Note: the PDK is modified. The flow below ran on IHP SG13G2 with a modified .lib file, in which the cells' delays, pin capacitances and power were randomly rescaled. The results are therefore not those of the original IHP SG13G2. The other PDK files (.lef, .gds, wire RC) are unchanged.

`src/rtl/pwm_audio_out.sv`:
```
// PWM audio output stage: latches signed mixer samples, converts them to offset binary and
// drives a 1-bit PWM pin, carrying the truncated LSBs forward as first-order error feedback.
module pwm_audio_out #(
    parameter int PWM_BITS = 8
) (
    input  logic        clk_in,
    input  logic        reset_n_in,
    input  logic        enable_in,
    input  logic [15:0] sample_in,
    input  logic        sample_valid_in,
    output logic        pwm_out,
    output logic        consume_out,
    output logic        overrun_out
);

    localparam int ERR_BITS = 16 - PWM_BITS;
    localparam logic [PWM_BITS-1:0] CNT_MAX  = {PWM_BITS{1'b1}};
    localparam logic [PWM_BITS-1:0] DUTY_MID = {1'b1, {(PWM_BITS-1){1'b0}}};
    localparam logic [15:0]         OFF_MID  = 16'h8000;

    logic [PWM_BITS-1:0] cnt_q, cnt_d;
    logic [PWM_BITS-1:0] duty_q, duty_d;
    logic [ERR_BITS-1:0] err_q, err_d;
    logic [15:0]         cur_q, cur_d;
    logic [15:0]         pend_q, pend_d;
    logic                pendFull_q, pendFull_d;
    logic                pwm_q, pwm_d;
    logic                consume_q, consume_d;
    logic                overrun_q, overrun_d;

    logic [15:0] offSample;
    logic [15:0] src;
    logic [16:0] sum;
    logic        wrap;

    assign offSample = sample_in ^ OFF_MID;
    assign wrap      = (cnt_q == CNT_MAX);
    // A sample arriving on the wrap cycle still loses to the one already pending.
    assign src       = pendFull_q ? pend_q : cur_q;
    assign sum       = {1'b0, src} + {{(17-ERR_BITS){1'b0}}, err_q};

    always_comb begin
        cnt_d      = cnt_q;
        duty_d     = duty_q;
        err_d      = err_q;
        cur_d      = cur_q;
        pend_d     = pend_q;
        pendFull_d = pendFull_q;
        pwm_d      = pwm_q;
        consume_d  = 1'b0;
        overrun_d  = overrun_q;

        if (!enable_in) begin
            cnt_d      = '0;
            duty_d     = DUTY_MID;
            err_d      = '0;
            cur_d      = OFF_MID;
            pend_d     = OFF_MID;
            pendFull_d = 1'b0;
            pwm_d      = 1'b0;
            overrun_d  = 1'b0;
        end else begin
            cnt_d = cnt_q + 1'b1;
            pwm_d = (cnt_q < duty_q);

            if (wrap) begin
                if (pendFull_q) begin
                    cur_d      = pend_q;
                    pendFull_d = 1'b0;
                    consume_d  = 1'b1;
                end
                if (sum[16]) begin
                    duty_d = '1;
                    err_d  = '0;
                end else begin
                    duty_d = sum[15:ERR_BITS];
                    err_d  = sum[ERR_BITS-1:0];
                end
            end

            if (sample_valid_in) begin
                pend_d     = offSample;
                pendFull_d = 1'b1;
                if (pendFull_q && !wrap) begin
                    overrun_d = 1'b1;
                end
            end
        end
    end

    always_ff @(posedge clk_in or negedge reset_n_in) begin
        if (!reset_n_in) begin
            cnt_q      <= '0;
            duty_q     <= DUTY_MID;
            err_q      <= '0;
            cur_q      <= OFF_MID;
            pend_q     <= OFF_MID;
            pendFull_q <= 1'b0;
            pwm_q      <= 1'b0;
            consume_q  <= 1'b0;
            overrun_q  <= 1'b0;
        end else begin
            cnt_q      <= cnt_d;
            duty_q     <= duty_d;
            err_q      <= err_d;
            cur_q      <= cur_d;
            pend_q     <= pend_d;
            pendFull_q <= pendFull_d;
            pwm_q      <= pwm_d;
            consume_q  <= consume_d;
            overrun_q  <= overrun_d;
        end
    end

    assign pwm_out     = pwm_q;
    assign consume_out = consume_q;
    assign overrun_out = overrun_q;

endmodule

```
`config.mk`:
```
export PLATFORM = ihp-sg13g2
export DESIGN_NAME = pwm_audio_out
export DESIGN_NICKNAME = d
export VERILOG_FILES = /design/src/rtl/pwm_audio_out.sv
export SDC_FILE = /design/constraint.sdc
export NUM_CORES = 1
export LEC_CHECK = 0
export BUFFER_PORTS_ARGS = -buffer_cell sg13g2_buf_2
export CORE_ASPECT_RATIO = 0.8
export CORE_MARGIN = 24
export CORE_UTILIZATION = 35
export DETAILED_ROUTE_END_ITERATION = 16
export HOLD_SLACK_MARGIN = 0.15
export LIB_FILES = /design/modified/sg13g2_stdcell_typ_1p20V_25C.lib
export PLACE_DENSITY = 0.55
export SYNTH_ARGS = -nofsm -noshare
export SYNTH_HDL_FRONTEND = slang
export SYNTH_SLANG_ARGS = --single-unit
```
`constraint.sdc`:
```
create_clock -name clk_in -period 1.99 [get_ports clk_in]
set_input_delay 0.2985 -clock clk_in [delete_from_list [all_inputs] [get_ports clk_in]]
set_output_delay 0.2985 -clock clk_in [all_outputs]
set_load 0.03 [all_outputs]
```
`ihp-sg13g2_excerpts/config.mk`:
```
# From ihp-sg13g2/config.mk (excerpt)
# A value set with ?= is a default, which the design's own settings replace.
export DONT_USE_CELLS += \
sg13g2_lgcp_1 \
sg13g2_sighold \
sg13g2_slgcp_1 \
sg13g2_dfrbp_2
export IO_PLACER_V ?= Metal2
export IO_PLACER_H ?= Metal3
export MIN_ROUTING_LAYER    ?= Metal2
export MAX_ROUTING_LAYER    ?= Metal5
```
`ihp-sg13g2_excerpts/tech.lef`:
```
# From ihp-sg13g2/lef/sg13g2_tech.lef (excerpt)
LAYER Metal1
  TYPE ROUTING ;
  DIRECTION HORIZONTAL ;
  PITCH 0.42 ;
  WIDTH 0.16 ;
END Metal1
LAYER Metal2
  TYPE ROUTING ;
  DIRECTION VERTICAL ;
  PITCH 0.48 ;
  WIDTH 0.20 ;
END Metal2
LAYER Metal3
  TYPE ROUTING ;
  DIRECTION HORIZONTAL ;
  PITCH 0.42 ;
  WIDTH 0.20 ;
END Metal3
LAYER Metal4
  TYPE ROUTING ;
  DIRECTION VERTICAL ;
  PITCH 0.48 ;
  WIDTH 0.20 ;
END Metal4
LAYER Metal5
  TYPE ROUTING ;
  DIRECTION HORIZONTAL ;
  PITCH 0.42 ;
  WIDTH 0.20 ;
END Metal5
# From ihp-sg13g2/lef/sg13g2_stdcell.lef (excerpt)
SITE CoreSite
  CLASS CORE ;
  SIZE 0.48 BY 3.78 ;
END CoreSite
```
`ihp-sg13g2_excerpts/setRC.tcl`:
```
# From ihp-sg13g2/setRC.tcl (excerpt)
# kohm/um and pF/um, for estimates until the routed wires are extracted.
set_layer_rc -layer Metal2 -resistance 2.53519E-03 -capacitance 1.69121E-04
set_layer_rc -layer Metal3 -resistance 1.54329E-03 -capacitance 1.82832E-04
set_layer_rc -layer Metal4 -resistance 6.31424E-04 -capacitance 1.66454E-04
set_layer_rc -layer Metal5 -resistance 6.84051E-04 -capacitance 8.57431E-05
set_wire_rc -signal -resistance 2.07259E-03 -capacitance 1.73072E-04
set_wire_rc -clock -resistance 2.48603E-03 -capacitance 1.44812E-04
```
`ihp-sg13g2_excerpts/modified/cells.lib`:
```
/* modified .lib (not the original values) */
/* An excerpt, not the whole library; the values are the modified ones that the flow read. Cells:
   for some kinds of gate, the type with the most instances after synthesis of the first run. Some
   cells of the worst setup path after synthesis of the first run are included. Some of that path's
   arcs have their delay table, with only the index points near the path's slews and loads. Of an
   arc's conditions, only those that set its delay on the path are kept. The other tables are
   samples, cut to their first index points. Everything else is left out. */
/* /design/modified/sg13g2_stdcell_typ_1p20V_25C.lib (modified) */
library (sg13g2_stdcell_typ_1p20V_25C) {
  delay_model : table_lookup;
  capacitive_load_unit (1,pf);
  leakage_power_unit : "1pW";
  time_unit : "1ns";
  voltage_unit : "1V";
  input_threshold_pct_fall : 50;
  input_threshold_pct_rise : 50;
  nom_voltage : 1.2;
  output_threshold_pct_fall : 50;
  output_threshold_pct_rise : 50;
  slew_lower_threshold_pct_fall : 20;
  slew_lower_threshold_pct_rise : 20;
  slew_upper_threshold_pct_fall : 80;
  slew_upper_threshold_pct_rise : 80;
  power_lut_template (POWER_7x7ds1) {
    variable_1 : input_transition_time;
    variable_2 : total_output_net_capacitance;
  }
  lu_table_template (TIMING_DELAY_7x7ds1) {
    variable_1 : input_net_transition;
    variable_2 : total_output_net_capacitance;
  }
  power_lut_template (passive_POWER_7x1ds1) {
    variable_1 : input_transition_time;
  }
  cell (sg13g2_a21oi_1) {
    area : 9.072;
    cell_leakage_power : 128.214;
    pin (Y) {
      direction : "output";
      function : "!((A1*A2)+B1)";
      internal_power () {
        related_pin : "B1";
        rise_power (POWER_7x7ds1) {
          index_1 ("0.0186, 0.0966, 0.174");
          index_2 ("0.001, 0.0234, 0.039");
          values ( \
            "0.00182997, 0.00219508, 0.0021614", \
            "0.00178146, 0.00199201, 0.0020312", \
            "0.00190712, 0.00192954, 0.0019781" \
          );
        }
      }
    }
    pin (A1) {
      direction : "input";
      capacitance : 0.00247141;
    }
    pin (A2) {
      direction : "input";
      capacitance : 0.00250058;
    }
    pin (B1) {
      direction : "input";
      capacitance : 0.0023602;
    }
  }
  cell (sg13g2_a21oi_2) {
    area : 14.5152;
    pin (Y) {
      direction : "output";
      function : "!((A1*A2)+B1)";
      timing () {
        related_pin : "A1";
        timing_sense : negative_unate;
        timing_type : combinational;
        cell_fall (TIMING_DELAY_7x7ds1) {
          index_1 ("0.174, 0.3294");
          index_2 ("0.001, 0.0468, 0.078");
          values ( \
            "0.0830853, 0.218864, 0.289295", \
            "0.107066, 0.278993, 0.361063" \
          );
        }
      }
    }
    pin (A1) {
      direction : "input";
      capacitance : 0.00476669;
    }
    pin (A2) {
      direction : "input";
      capacitance : 0.00498583;
    }
    pin (B1) {
      direction : "input";
      capacitance : 0.00462489;
    }
  }
  cell (sg13g2_and2_1) {
    area : 9.072;
    cell_leakage_power : 166.508;
    pin (X) {
      direction : "output";
      function : "(A*B)";
      timing () {
        related_pin : "A";
        timing_sense : positive_unate;
        timing_type : combinational;
        cell_rise (TIMING_DELAY_7x7ds1) {
          index_1 ("0.0186, 0.0966, 0.174");
          index_2 ("0.001, 0.0234, 0.039");
          values ( \
            "0.0835348, 0.170203, 0.225269", \
            "0.124094, 0.211989, 0.266959", \
            "0.15071, 0.239646, 0.2949" \
          );
        }
      }
    }
    pin (A) {
      direction : "input";
      capacitance : 0.00241543;
    }
    pin (B) {
      direction : "input";
      capacitance : 0.00240931;
    }
  }
  cell (sg13g2_buf_1) {
    area : 7.2576;
    cell_leakage_power : 72.8092;
    pin (X) {
      direction : "output";
      function : "A";
    }
    pin (A) {
      direction : "input";
      capacitance : 0.00194652;
    }
  }
  cell (sg13g2_buf_4) {
    area : 14.5152;
    pin (X) {
      direction : "output";
      function : "A";
      timing () {
        related_pin : "A";
        timing_sense : positive_unate;
        timing_type : combinational;
        cell_fall (TIMING_DELAY_7x7ds1) {
          index_1 ("0.0186, 0.0966");
          index_2 ("0.001, 0.0936, 0.156");
          values ( \
            "0.0505801, 0.102583, 0.131268", \
            "0.0808745, 0.133695, 0.162506" \
          );
        }
      }
    }
    pin (A) {
      direction : "input";
      capacitance : 0.00318385;
    }
  }
  cell (sg13g2_dfrbpq_1) {
    area : 48.9888;
    cell_leakage_power : 464.57;
    pin (Q) {
      direction : "output";
      function : "IQ";
      timing () {
        related_pin : "CLK";
        timing_sense : non_unate;
        timing_type : rising_edge;
        cell_rise (TIMING_DELAY_7x7ds1) {
          index_1 ("0.0186, 0.0966");
          index_2 ("0.0234, 0.039");
          values ( \
            "0.217125, 0.259575", \
            "0.254508, 0.297071" \
          );
        }
      }
    }
    pin (CLK) {
      direction : "input";
      capacitance : 0.00235423;
      internal_power () {
        rise_power (passive_POWER_7x1ds1) {
          index_1 ("0.0186, 0.0966");
          values ( \
            "0.0127038, 0.0122596" \
          );
        }
      }
    }
    pin (D) {
      direction : "input";
      capacitance : 0.00120668;
    }
    pin (RESET_B) {
      direction : "input";
      capacitance : 0.00432366;
    }
    ff (IQ,IQN) {
      clear : "RESET_B'";
      clocked_on : "CLK";
      next_state : "D";
    }
  }
  cell (sg13g2_inv_1) {
    area : 5.4432;
    cell_leakage_power : 59.223;
    pin (Y) {
      direction : "output";
      function : "!(A)";
      timing () {
        related_pin : "A";
        timing_sense : negative_unate;
        timing_type : combinational;
        cell_rise (TIMING_DELAY_7x7ds1) {
          index_1 ("0.0186, 0.0966, 0.174");
          index_2 ("0.001, 0.0234");
          values ( \
            "0.0275567, 0.113762", \
            "0.0533768, 0.170688", \
            "0.0662755, 0.21578" \
          );
        }
      }
    }
    pin (A) {
      direction : "input";
      capacitance : 0.00283878;
    }
  }
  cell (sg13g2_mux2_1) {
    area : 18.144;
    cell_leakage_power : 263.583;
    pin (X) {
      direction : "output";
      function : "(!S*A0)+(S*A1)";
      timing () {
        related_pin : "S";
        timing_sense : negative_unate;
        timing_type : combinational;
        when : "(A0 * !A1)";
        cell_fall (TIMING_DELAY_7x7ds1) {
          index_1 ("0.0186, 0.0966, 0.174");
          index_2 ("0.001, 0.0234");
          values ( \
            "0.153854, 0.227199", \
            "0.190911, 0.264177", \
            "0.214525, 0.28766" \
          );
        }
      }
    }
    pin (A0) {
      direction : "input";
      capacitance : 0.002002;
    }
    pin (A1) {
      direction : "input";
      capacitance : 0.00207692;
    }
    pin (S) {
      direction : "input";
      capacitance : 0.00363622;
    }
  }
  cell (sg13g2_nand2_1) {
    area : 7.2576;
    cell_leakage_power : 118.619;
    pin (Y) {
      direction : "output";
      function : "!(A*B)";
      timing () {
        related_pin : "A";
        timing_sense : negative_unate;
        timing_type : combinational;
        cell_rise (TIMING_DELAY_7x7ds1) {
          index_1 ("0.0186, 0.0966");
          index_2 ("0.001, 0.0234, 0.039");
          values ( \
            "0.0190831, 0.0729627, 0.109281", \
            "0.0367127, 0.108791, 0.146404" \
          );
        }
      }
    }
    pin (A) {
      direction : "input";
      capacitance : 0.00207787;
    }
    pin (B) {
      direction : "input";
      capacitance : 0.00214425;
    }
  }
  cell (sg13g2_nor2_1) {
    area : 7.2576;
    cell_leakage_power : 87.8989;
    pin (Y) {
      direction : "output";
      function : "!(A+B)";
      timing () {
        related_pin : "A";
        timing_sense : negative_unate;
        timing_type : combinational;
        cell_rise (TIMING_DELAY_7x7ds1) {
          index_1 ("0.0186, 0.0966");
          index_2 ("0.001, 0.0234, 0.039");
          values ( \
            "0.0503375, 0.2075, 0.315235", \
            "0.0787327, 0.244848, 0.352945" \
          );
        }
      }
      internal_power () {
        related_pin : "B";
        rise_power (POWER_7x7ds1) {
          index_1 ("0.0186, 0.0966, 0.174");
          index_2 ("0.001, 0.0234");
          values ( \
            "0.00188939, 0.00224278", \
            "0.00181883, 0.00202853", \
            "0.00194916, 0.00200982" \
          );
        }
      }
    }
    pin (A) {
      direction : "input";
      capacitance : 0.00215888;
    }
    pin (B) {
      direction : "input";
      capacitance : 0.00207253;
    }
  }
  cell (sg13g2_o21ai_1) {
    area : 9.072;
    cell_leakage_power : 165.898;
    pin (Y) {
      direction : "output";
      function : "!((A1+A2)*B1)";
      timing () {
        related_pin : "A1";
        timing_sense : negative_unate;
        timing_type : combinational;
        cell_rise (TIMING_DELAY_7x7ds1) {
          index_1 ("0.0186, 0.0966");
          index_2 ("0.001, 0.0234, 0.039");
          values ( \
            "0.0608258, 0.203501, 0.301195", \
            "0.086767, 0.232989, 0.330942" \
          );
        }
      }
    }
    pin (A1) {
      direction : "input";
      capacitance : 0.00320297;
    }
    pin (A2) {
      direction : "input";
      capacitance : 0.00317357;
    }
    pin (B1) {
      direction : "input";
      capacitance : 0.00304915;
    }
  }
  cell (sg13g2_or2_1) {
    area : 9.072;
    cell_leakage_power : 145.917;
    pin (X) {
      direction : "output";
      function : "(A+B)";
      timing () {
        related_pin : "A";
        timing_sense : positive_unate;
        timing_type : combinational;
        cell_rise (TIMING_DELAY_7x7ds1) {
          index_1 ("0.0186, 0.0966, 0.174");
          index_2 ("0.001, 0.0234, 0.039");
          values ( \
            "0.05073, 0.110107, 0.149197", \
            "0.0841774, 0.144025, 0.183163", \
            "0.105747, 0.166378, 0.205478" \
          );
        }
      }
    }
    pin (A) {
      direction : "input";
      capacitance : 0.00219719;
    }
    pin (B) {
      direction : "input";
      capacitance : 0.00204444;
    }
  }
  cell (sg13g2_xnor2_1) {
    area : 14.5152;
    cell_leakage_power : 149.971;
    pin (Y) {
      direction : "output";
      function : "!(A^B)";
      timing () {
        related_pin : "A";
        timing_sense : non_unate;
        timing_type : combinational;
        cell_rise (TIMING_DELAY_7x7ds1) {
          index_1 ("0.0186, 0.0966");
          index_2 ("0.001, 0.0234");
          values ( \
            "0.0462367, 0.158453", \
            "0.0696471, 0.185796" \
          );
        }
      }
    }
    pin (A) {
      direction : "input";
      capacitance : 0.00612775;
    }
    pin (B) {
      direction : "input";
      capacitance : 0.00554626;
    }
  }
}
```
# results with the modified .lib
-- Yosys cells after proc, flatten, opt, wreduce, memory -nomap -nowiden
Cells that the tools add are included.
- div/mod/pow operators: 0
- order comparisons: 1
- eq/ne operators: 5
- multiplexer cells: 22
- shift operators: 0
- $add $sub $neg: 2
- bitwise logic cells: 1
- multipliers: 0
- reduce and logical (&&, ||, !) cells: 3
- operator list (kind ; number):
    $mux W16 ; 5
    $mux W8 ; 7
    $add A16 B8 Y17 ; 1
    $mux W1 ; 10
    $add A8 B1 Y8 const B ; 1
    $eq A8 B8 Y1 const B ; 1
    $lt A8 B8 Y1 ; 1
    $ne A2 B1 Y1 const B ; 3
    $ne A3 B1 Y1 const B ; 1
    $reduce_and A2 Y1 ; 1
    $logic_and A1 B1 Y1 ; 1
    $logic_not A1 Y1 ; 1
    $not A1 Y1 ; 1
- register bits after elaboration: 60
- latch bits: 0
- output and inout bits: 3
- word-level logic and storage cells: 43
- input port bits: 20
- memory bits (writable): 0
- ROM bits: 0
- memories kept: 0

-- Logic depth before layout (Yosys ltp)
Gate-level depths: netlist of the first run.
- depth after elaboration: 6
- gate-level depth with buffers: 10
- depth with buffers taken out: 8

-- Worst setup path before layout of the first run
Ideal clock, no wire load.
- path type: reg2reg
- start point: reg pendFull_q
- end point: reg err_q[1]
- cell stages (with the launch flop): 10
- data arrival time: 1.385 ns
- library setup time: 0.115 ns
- buffers on the path: 2
- required time: 1.875 ns
- path slack: 0.490 ns
- cell sequence: dfrbpq_1 buf_16 mux2_1 a221oi_1 a21oi_2 a21o_1 buf_4 a21oi_2 a21o_1 a21o_1
- word-level cells in the longest chain between the ends: 5
- ends and longest elaborated chain (what ; line ; RTL):
    start: declaration ; 26 ; logic pendFull_q, pendFull_d;
    start signal: assignment ; 108 ; pendFull_q <= pendFull_d;
    $mux W16 ; -- ;
    $add A16 B8 Y17 ; 40 ; assign sum = {1'b0, src} + {{(17-ERR_BITS){1'b0}}, err_q};
    $mux W8 ; 72 ; if (sum[16]) begin
    $mux W8 ; 66 ; if (wrap) begin
    $mux W8 ; 53 ; if (!enable_in) begin
    end signal: assignment ; 105 ; err_q <= err_d;
    end: declaration ; 23 ; logic [ERR_BITS-1:0] err_q, err_d;
Every way passes these cells. The select of a mux whose other input is x is not followed.
A chain may end at the register's enable or synchronous reset.

-- Worst setup path in the final report of the first run
Ends and elaborated chain as after synthesis.

-- Use of the excerpt's cells after synthesis of the first run
- cells by type (cell ; number ; area of all instances (um2)):
    dfrbpq_1 ; 60 ; 2939.3
    nor2_1 ; 44 ; 319.3
    a21oi_1 ; 43 ; 390.1
    nand2_1 ; 40 ; 290.3
    o21ai_1 ; 25 ; 226.8
    buf_1 ; 21 ; 152.4
    mux2_1 ; 12 ; 217.7
    inv_1 ; 12 ; 65.3
    xnor2_1 ; 9 ; 130.6
    and2_1 ; 4 ; 36.3
    or2_1 ; 4 ; 36.3
    a21oi_2 ; 3 ; 43.5
    buf_4 ; 1 ; 14.5
    other types (16) ; 131 ; 1420.4
    total ; 409 ; 6283.0

-- Slew, load and delay along the worst setup path after synthesis of the first run
Ideal clock, no wire load.
- path type: reg2reg
- clock arrival at the launching flip-flop: 0.0000 ns
- arcs (cell ; arc ; transitions ; input slew (ns) ; load capacitance (pF) ; cell delay (ns) ; arrival at the output (ns)):
    dfrbpq_1 ; CLK->Q ; rise->rise ; 0.0000 ; 0.0296 ; 0.2250 ; 0.2250
    buf_16 ; A->X ; rise->rise ; 0.1253 ; 0.0302 ; 0.0880 ; 0.3130
    mux2_1 ; S->X ; rise->fall ; 0.0215 ; 0.0065 ; 0.1733 ; 0.4863
    a221oi_1 ; A1->Y ; fall->rise ; 0.0505 ; 0.0146 ; 0.2483 ; 0.7346
    a21oi_2 ; A1->Y ; rise->fall ; 0.2570 ; 0.0115 ; 0.1313 ; 0.8659
    a21o_1 ; A1->X ; fall->fall ; 0.0933 ; 0.0030 ; 0.1303 ; 0.9963
    buf_4 ; A->X ; fall->fall ; 0.0288 ; 0.0220 ; 0.0663 ; 1.0626
    a21oi_2 ; A1->Y ; fall->rise ; 0.0259 ; 0.0186 ; 0.1002 ; 1.1628
    a21o_1 ; A1->X ; rise->rise ; 0.1112 ; 0.0023 ; 0.1294 ; 1.2922
    a21o_1 ; A2->X ; rise->rise ; 0.0296 ; 0.0012 ; 0.0927 ; 1.3849
- data arrival time: 1.3849 ns
- required time: 1.8754 ns
- path slack: 0.4904 ns

# results with the modified .lib
==> results of run 1 <==
[placed cells by master (no fill, tap or decap)]
cell,n
dfrbpq_1,60
nor2_1,44
a21oi_1,43
buf_1,42
nand2_1,40
buf_2,26
o21ai_1,25
nand2b_1,22
nand3_1,21
nor3_1,16
buf_16,16
a21o_1,15
nor2b_1,14
inv_1,12
mux2_1,12
xnor2_1,9
xor2_1,7
a22oi_1,7
nor4_1,7
a221oi_1,5
and2_1,4
or2_1,4
nand4_1,3
nand3b_1,3
or3_1,3
a21oi_2,3
or4_1,3
and3_1,2
buf_8,1
[metal layers]
layer   up-vias  track usage [%]  share of wire (%)
Metal1     1577                -                  -
Metal2     1363             10.5                 47
Metal3       36             8.85                 51
Metal4        0                0                1.3
Metal5        -                0                  0
[kinds of logic after synthesis]
family          Yosys count  synth area share (%)
compound gates           98                  15.9
xor+xnor                 16                  3.70
buf+inv                  37                  4.71
flops                    60                  46.8
mux                      12                  3.47
simple gates            186                  25.4
[state kept, by name (all words and copies together) (netlist names)]
name and count:
cnt_q 8, consume_out 1, cur_q 16, duty_q 8
err_q 8, overrun_out 1, pendFull_q 1, pend_q 16
pwm_out 1
[where the power goes]
part	internal [W]	switching (W)
clock network	0.000811	0.000391
registers	0.00193	0.0000206
logic	0.0000528	0.0000736
[through the flow]
step	area, um2	hold WS (ns)	power [W]	cells	util, %
finish	7340	0.228	0.00328	469	41.8
global route	7340	0.212	0.00338	469	41.8
floorplan	6280	0.258	0.00204	409	-
CTS	7340	0.212	0.00331	469	41.8
detailed placement	6560	0.274	0.00209	448	37.4
global placement	6560	0.273	0.00209	448	37.4
[worst max-delay path: cells and delay by family (launching register included)]
kind                   cells  cell delay, ns
flip-flops                 1            0.27
buffers and inverters      1            0.14
multiplexers               1            0.19
AND/OR/NAND/NOR            3            0.34
AO/OA/AOI/OAI              4            0.71
[area by class of cell]
type	instances	area, um2
fill	1078	10200
clock buffer	21	786
inverter	12	65.3
timing repair buffer	64	504
sequential	60	2940
multi-input combinational	312	3050
[worst max path at each step]
| stage | from | slack [ns] | end | cells past startpoint |
|---|---|---|---|---|
| global placement | pendFull_q | 0.28 | err_q[2] | 9 |
| detailed placement | pendFull_q | 0.22 | err_q[1] | 9 |
| finish | pendFull_q | 0.23 | err_q[1] | 9 |
| floorplan | pendFull_q | 0.49 | err_q[1] | 9 |
| global route | pendFull_q | 0.03 | err_q[3] | 11 |
| CTS | pendFull_q | 0.22 | err_q[1] | 9 |
==> run_results.csv, run 1 <==
group,metric,value,unit
outcome,outcome,"finished, violations left",
outcome,failed_checks,"max-fanout violations",
hold_path,hold-path-cell-count,3,
worst_setup_path,path_cells,"buf_1, mux2_1, nor3_1, or3_1, a21oi_2, a21oi_2, o21ai_1, nor4_1, a21o_1",
worst_setup_path,cp_data_required_time,2.09,ns
worst_setup_path,r2r_cells,9,
floorplan,die_w,198,um
worst_setup_path,crit_path_start_kind,"register",
run,cap_violations,0,
placement,gp_congestion,0.487,
synthesis,ys_seq_area_share,46.8,%
timing,slew_headroom,88.2,%
detailed_routing,metal3_length,5680,um
global_route,grt-ovfl-total,0,
detailed_routing,ant_nets,0,
worst_setup_path,timing.rr.start,"pendFull_q",
clock_network,cts_tree,"done",
global_route,antenna_found_initial,0,
detailed_routing,wirelength,11000,um
synthesis,ys_types,29,
clock_network,cts_setup_buffers,0,
timing,final_max_slew_viol_count,0,
worst_setup_path,max_stage_delay,0.28,ns
timing,worst_pin_slew,0.296,ns
floorplan,top_level_ports,23,
pwr,cellLeakagePower,520,nW
cells_and_area,areaGrowthSynthToFinish,16.9,%
clock_network,cts_buffer_depth,2,
clock_network,htree_num_levels,4,
pwr,vdd_drop_max,5590,uV
worst_setup_path,cp.arrival,1.86,ns
cells_and_area,layout-drive-gt1-share,9.81,%
clock_network,numCtsBuffers,17,
floorplan,core_area,17500,um2
worst_setup_path,r2r_slack,0.23,ns
synthesis,synth_area,6280,um2
global_route,grt_pass1_wl,18200,um
synthesis,yosys-top-cells-area,"dfrbpq_1, a21oi_1, nor2_1",
synthesis,yosysMostFrequentCell,"dfrbpq_1",
timing,tns,0,ns
placement,place_worst_setup_slack,0.224,ns
hold_path,min_to,"pend_q[13]",
placement,dpl.hpwl,8470,um
worst_setup_path,reg2reg_to,"err_q[1]",
timing,max_freq,568,MHz
hold_path,min-delay-start,"sample_in[13]",
clock_network,cts_sinks,60,
synthesis,yosysTopAreaCellShare,46.8,%
timing,skew,0.00534,ns
synthesis,ys_warn_count,1,
synthesis,yosys.area.top_type,"dfrbpq_1",
synthesis,synth-seq-cells,60,
synthesis,synth_cells,409,
worst_setup_path,end_kind,"register",
timing,fin_crit,1.76,ns
timing,fin_ws,0.228,ns
clock_network,cts_resized,0,
floorplan,rows,31,
global_route,globalRouteTotalUtil,4.80,%
detailed_routing,dr.pass1.iters,4,
synthesis,synth_area_per_cell,15.4,um2
pwr,p_per_area,447,nW/um2
synthesis,synth_nets,429,
worst_setup_path,cp_max_fo,8,
detailed_routing,vias_per_cell,6.35,
timing,drv_fanout,1,
cells_and_area,nets,487,
global_route,grt_max_degree,17,
clock_network,cts-root-buf,"buf_8",
floorplan,start_util,35.8,%
clock_network,clkSlewWorstSetupHoldPaths,0.02,ns
floorplan,die-area,33200,um2
synthesis,ys.flop_type,"dfrbpq_1",
synthesis,synth_common_cells,"dfrbpq_1, nor2_1, a21oi_1",
clock_network,postCtsHoldBufs,0,
worst_setup_path,cp_slowest_cell,"o21ai_1",
detailed_routing,dr_wl_metal4,147,um
placement,io_buffers,22,
detailed_routing,drc_errors,0,
detailed_routing,drt-metal2-wl,5220,um
timing,rsz0062_at_grt,"false",
worst_setup_path,crit_path_frequent_cell,"a21oi_2",
clock_network,clk_latency,0.22,ns
worst_setup_path,path_class,"reg2reg",
detailed_routing,dr.first_iter.drc_count,144,
detailed_routing,wl_per_cell,23.6,um
global_route,first_global_vias,3009,
floorplan,die_h,168,um
timing,period_share,88.5,%
floorplan,taps,0,
detailed_routing,vias,2976,
timing,hold_viol,0,
hold_path,hold_class,"in2reg",
cells_and_area,insertedDiodeCount,0,
timing,setup_violations,0,
Power figures use the tool's default switching activity.
==> inputs of run 2 (changes only) <==
Settings changed: PLACE_DENSITY 0.55 to 0.57.
# results with the modified .lib
==> run 2 against run 1 <==
  * The run still ends with max-fanout violations unresolved
  * Fmax grew 1.1%
  * Setup slack gained 0.019 ns
  * Non-clock buffer count is the same
  * Critical path depth is the same
  * Largest power group unchanged
==> run_results.csv, run 2 (same netlist as run 1, synthesis figures left out) <==
group,metric,value,unit
outcome,outcome,"finished, violations left",
outcome,failed_checks,"max-fanout violations",
timing,final_max_slew_viol_count,0,
global_route,first_global_vias,3187,
clock_network,htree_num_levels,4,
detailed_routing,drc_errors,0,
clock_network,cts_tree,"done",
detailed_routing,dr_wl_metal4,130,um
worst_setup_path,path_delay_family,"buffers and inverters",
timing,hold_viol,0,
pwr,p_per_area,449,nW/um2
clock_network,cts-root-buf,"buf_8",
placement,dpl.hpwl,8790,um
cells_and_area,final_area,7350,um2
run,cap_violations,0,
floorplan,top_level_ports,23,
timing,worst_pin_slew,0.305,ns
detailed_routing,dr.pass1.iters,4,
timing,rsz0062_at_grt,"false",
floorplan,die_h,168,um
timing,setup_violations,0,
placement,place_area,6560,um2
cells_and_area,insertedDiodeCount,0,
cells_and_area,areaGrowthSynthToFinish,16.9,%
worst_setup_path,path_cells,"buf_1, buf_1, buf_1, mux2_1, nor2_1, nand2b_1, o21ai_1, nor4_1, a21o_1",
detailed_routing,vias_per_cell,6.30,
global_route,antenna_found_initial,0,
timing,slew_headroom,87.9,%
timing,whs,0.233,ns
detailed_routing,vias,2953,
clock_network,clk_latency,0.21,ns
worst_setup_path,path_class,"reg2reg",
pwr,cellLeakagePower,520,nW
global_route,grt-ovfl-total,0,
pwr,p_int,0.00280,W
worst_setup_path,crit_path_frequent_cell,"buf_1",
clock_network,cts_resized,0,
timing,fin_ws,0.248,ns
cells_and_area,layout.cells.most_common_list,"dfrbpq_1, nor2_1, a21oi_1",
clock_network,cts_buffer_depth,2,
pwr,p_sw,0.000500,W
cells_and_area,nets,487,
clock_network,numCtsBuffers,17,
floorplan,rows,31,
global_route,grt_max_degree,17,
worst_setup_path,cp_max_fo,8,
floorplan,start_util,35.8,%
global_route,globalRouteTotalUtil,5.00,%
detailed_routing,ant_nets,0,
clock_network,clkSlewWorstSetupHoldPaths,0.02,ns
worst_setup_path,timing.rr.start,"pendFull_q",
clock_network,postCtsHoldBufs,0,
placement,gp_congestion,0.483,
worst_setup_path,cp.arrival,1.84,ns
timing,skew,0.00465,ns
pwr,swShare,15.2,%
timing,drv_fanout,1,
pwr,p_clk_share,36.9,%
cells_and_area,layout-drive-gt1-share,10.2,%
cells_and_area,final_common_cell,"dfrbpq_1",
worst_setup_path,worst-path-buf-inv,3,
floorplan,die_w,198,um
detailed_routing,wl_per_cell,24.6,um
timing,fin_crit,1.74,ns
detailed_routing,metal3_length,5820,um
worst_setup_path,crit_path_start_kind,"register",
floorplan,core_area,17500,um2
timing,max_freq,574,MHz
detailed_routing,drt-metal2-wl,5560,um
cells_and_area,reg_top3,"cur_q (16), pend_q (16)",
hold_path,min-delay-start,"sample_in[8]",
timing,tns,0,ns
clock_network,cts_setup_buffers,0,
worst_setup_path,cp_data_required_time,2.09,ns
worst_setup_path,end_kind,"register",
pwr,vdd_drop_max,3760,uV
global_route,grt_pass1_wl,19300,um
detailed_routing,dr.first_iter.drc_count,173,
placement,place_worst_setup_slack,0.245,ns
clock_network,cts_sinks,60,
worst_setup_path,cp_slowest_cell,"dfrbpq_1",
cells_and_area,fill_cells,1082,
pwr,p_comb_share,3.9,%
timing,period_share,87.6,%
floorplan,die-area,33200,um2
worst_setup_path,max_stage_delay,0.27,ns
worst_setup_path,crit_path_start,"pendFull_q",
pwr,power_frac_seq,59.3,%
hold_path,hold_class,"in2reg",
floorplan,taps,0,
placement,io_buffers,22,
detailed_routing,wirelength,11500,um
-- run 2: final timing paths --
check / to / slack [ns] / cells past startpoint
min: pend_q[8] / 0.23 / 3
min in group asynchronous: pend_q[4] / 0.25 / 1
max in group asynchronous: cnt_q[2] / 1.26 / 4
max: err_q[2] / 0.25 / 9
max reg2reg: err_q[2] / 0.25 / 9
min reg2reg: cur_q[14] / 0.28 / 2
-- run 2: layer usage --
| layer | global-route usage, % | up-vias | part of all wire (%) |
|---|---|---|---|
| Metal5 | 0 | - | 0 |
| Metal4 | 0 | 0 | 1.1 |
| Metal3 | 9.01 | 31 | 51 |
| Metal2 | 11.2 | 1343 | 48 |
| Metal1 | - | 1579 | - |
-- run 2: power by group through the flow --
stage / Combinational, W / Clock, W / Sequential, W
5_1_grt: 0.000146 / 0.00130 / 0.00196
6_report: 0.000128 / 0.00122 / 0.00195
4_1_cts: 0.000129 / 0.00124 / 0.00195
2_1_floorplan: 0.0000806 / 0 / 0.00196
3_5_place_dp: 0.000129 / 0 / 0.00196
3_3_place_gp: 0.000126 / 0 / 0.00196
-- run 2: layout make-up --
| cell class | instances | area [um2] | share of cell area (%) |
|---|---|---|---|
| Multi-Input combinational cell | 312 | 3050 | 41.5 |
| Sequential cell | 60 | 2940 | 40.0 |
| Clock buffer | 21 | 786 | 10.7 |
| Timing Repair Buffer | 64 | 508 | 6.92 |
| Inverter | 12 | 65.3 | 0.889 |
-- run 2: worst reg2reg max path: stages (launching register included) --
cell and delay [ns]:
dfrbpq_1 0.27, buf_1 0.14, buf_1 0.13, buf_1 0.13, mux2_1 0.23, nor2_1 0.13
nand2b_1 0.08, o21ai_1 0.26, nor4_1 0.13, a21o_1 0.13
-- run 2: stage by stage --
| stage | total power, W | util (%) | instances |
|---|---|---|---|
| finish | 0.00330 | 41.9 | 469 |
| global route | 0.00340 | 41.9 | 469 |
| CTS | 0.00333 | 41.9 | 469 |
| detailed placement | 0.00209 | 37.4 | 448 |
| global placement | 0.00209 | 37.4 | 448 |
| floorplan | 0.00204 | - | 409 |
==> inputs of run 3 (changes only) <==
Settings changed: SLEW_MARGIN from default to 30.
Clock period 1.99 ns to 2.2 ns, I/O delays scaled along.
# results with the modified .lib
==> run 3 against run 2 <==
  * Total power shrank 9.6%
  * Wire length shrank 2.9%
  * Non-clock buffer count is the same
  * Hold slack gained 0.031 ns
  * Die area is the same
  * Largest cell class unchanged
  * Core utilization is essentially flat
  * The run still ends with max-fanout violations unresolved
  * Sequential cell count is the same
  * Fmax shrank 3.4%
  * Clock power shrank 9.8%
  * Global-route usage shrank 0.19 points
  * Sequential share of layout area is essentially flat
  * Via count shrank 0.54%
  * Largest power group unchanged
==> run_results.csv, run 3 (same netlist as run 1, synthesis figures left out) <==
group,metric,value,unit
outcome,outcome,"finished, violations left",
outcome,failed_checks,"max-fanout violations",
cells_and_area,insertedDiodeCount,0,
clock_network,clk_latency,0.22,ns
detailed_routing,vias,2937,
placement,gp_congestion,0.489,
worst_setup_path,path_class,"reg2reg",
placement,io_buffers,22,
placement,place_inst,448,
hold_path,hold_class,"in2reg",
timing,rsz0062_at_grt,"false",
global_route,grt_pass1_wl,18500,um
worst_setup_path,cp.arrival,1.90,ns
clock_network,cts_setup_buffers,0,
worst_setup_path,crit_path_start,"pendFull_q",
worst_setup_path,max_stage_delay,0.22,ns
global_route,grt_max_degree,17,
global_route,globalRouteTotalUtil,4.81,%
timing,tns,0,ns
clock_network,cts_buffer_depth,2,
worst_setup_path,cp_data_required_time,2.30,ns
floorplan,top_level_ports,23,
clock_network,numCtsBuffers,17,
floorplan,rows,31,
timing,setup_violations,0,
cells_and_area,nets,487,
pwr,vdd_drop_max,6590,uV
worst_setup_path,end_kind,"register",
worst_setup_path,timing.rr.start,"pendFull_q",
timing,fin_crit,1.80,ns
detailed_routing,dr.pass1.iters,4,
detailed_routing,wirelength,11200,um
worst_setup_path,path_cells,"buf_1, mux2_1, buf_1, nor2_1, nor2_1, a21o_1, a21o_1, a21oi_2, a21o_1, a21o_1",
timing,fin_ws,0.395,ns
global_route,first_global_vias,3107,
clock_network,cts-root-buf,"buf_8",
clock_network,cts_tree,"done",
timing,final_max_slew_viol_count,0,
detailed_routing,dr.first_iter.drc_count,144,
worst_setup_path,cp_slowest_cell,"mux2_1",
detailed_routing,ant_nets,0,
timing,hold_viol,0,
timing,drv_fanout,1,
worst_setup_path,crit_path_start_kind,"register",
detailed_routing,wl_per_cell,23.8,um
floorplan,taps,0,
floorplan,core_area,17500,um2
pwr,p_per_area,406,nW/um2
cells_and_area,layout.cells.non_filler,469,
clock_network,postCtsHoldBufs,0,
timing,max_freq,554,MHz
run,cap_violations,0,
cells_and_area,final_common_cell,"dfrbpq_1",
worst_setup_path,path_delay_family,"compound AO/OA/AOI/OAI gates",
timing,whs,0.264,ns
timing,slew_headroom,86.1,%
placement,dpl.hpwl,8520,um
clock_network,cts_resized,0,
floorplan,start_util,35.8,%
worst_setup_path,crit_path_frequent_cell,"a21o_1",
pwr,cellLeakagePower,519,nW
cells_and_area,reg_top3,"cur_q (16), pend_q (16)",
cells_and_area,layout-drive-gt1-share,10.0,%
cells_and_area,layout.cells.most_common_list,"dfrbpq_1, nor2_1, a21oi_1",
floorplan,die_w,198,um
global_route,grt-ovfl-total,0,
detailed_routing,drc_errors,0,
clock_network,cts_sinks,60,
placement,place_worst_setup_slack,0.395,ns
cells_and_area,fin_util,41.9,%
global_route,antenna_found_initial,0,
cells_and_area,areaGrowthSynthToFinish,16.9,%
worst_setup_path,cp_max_fo,8,
timing,period_share,82.0,%
clock_network,clkSlewWorstSetupHoldPaths,0.02,ns
floorplan,die-area,33200,um2
clock_network,htree_num_levels,4,
hold_path,min-delay-start,"sample_in[14]",
detailed_routing,vias_per_cell,6.26,
worst_setup_path,worst-path-buf-inv,2,
floorplan,die_h,168,um
timing,worst_pin_slew,0.348,ns
timing,skew,0.00659,ns
## run 3: changes by cell type in the layout (fill, tap and decap cells not counted)
cell	change
buf_2	-1
buf_1	+1
## run 3: routing by layer
layer	wire, um	vias up	GRT usage (%)
Metal1	-	1577	-
Metal2	5310	1332	10.2
Metal3	5710	28	9.03
Metal4	159	0	0.0400
Metal5	0	-	0
## run 3: worst paths after layout
check / endpoint / depth (start not counted) / slack [ns]
min: pend_q[14] / 3 / 0.26
max in group asynchronous: consume_out / 4 / 1.34
max: err_q[4] / 10 / 0.40
min reg2reg: pend_q[3] / 2 / 0.28
max reg2reg: err_q[4] / 10 / 0.40
min in group asynchronous: pend_q[6] / 1 / 0.32
## run 3: layout make-up
cell class,instances,area (um2)
clock buffer,21,786
fill,1083,10200
inverter,12,65.3
multi-input combinational,312,3050
sequential,60,2940
timing repair buffer,64,506
## run 3: per-stage QoR
step           cell area (um2)  power (W)
6_report                  7340    0.00298
5_1_grt                   7340    0.00307
3_3_place_gp              6560    0.00189
4_1_cts                   7340    0.00300
2_1_floorplan             6280    0.00184
3_5_place_dp              6560    0.00189
## run 3: worst reg2reg max path, stage delays in order, from the launching register on
cell and delay, ns:
dfrbpq_1 0.20, buf_1 0.13, mux2_1 0.22, buf_1 0.10, nor2_1 0.16, nor2_1 0.10, a21o_1 0.15, a21o_1 0.19
a21oi_2 0.18, a21o_1 0.15, a21o_1 0.10
## run 3: power by group
group	switching, W	internal (W)
logic	0.0000680	0.0000482
registers	0.0000171	0.00175
clock network	0.000364	0.000733
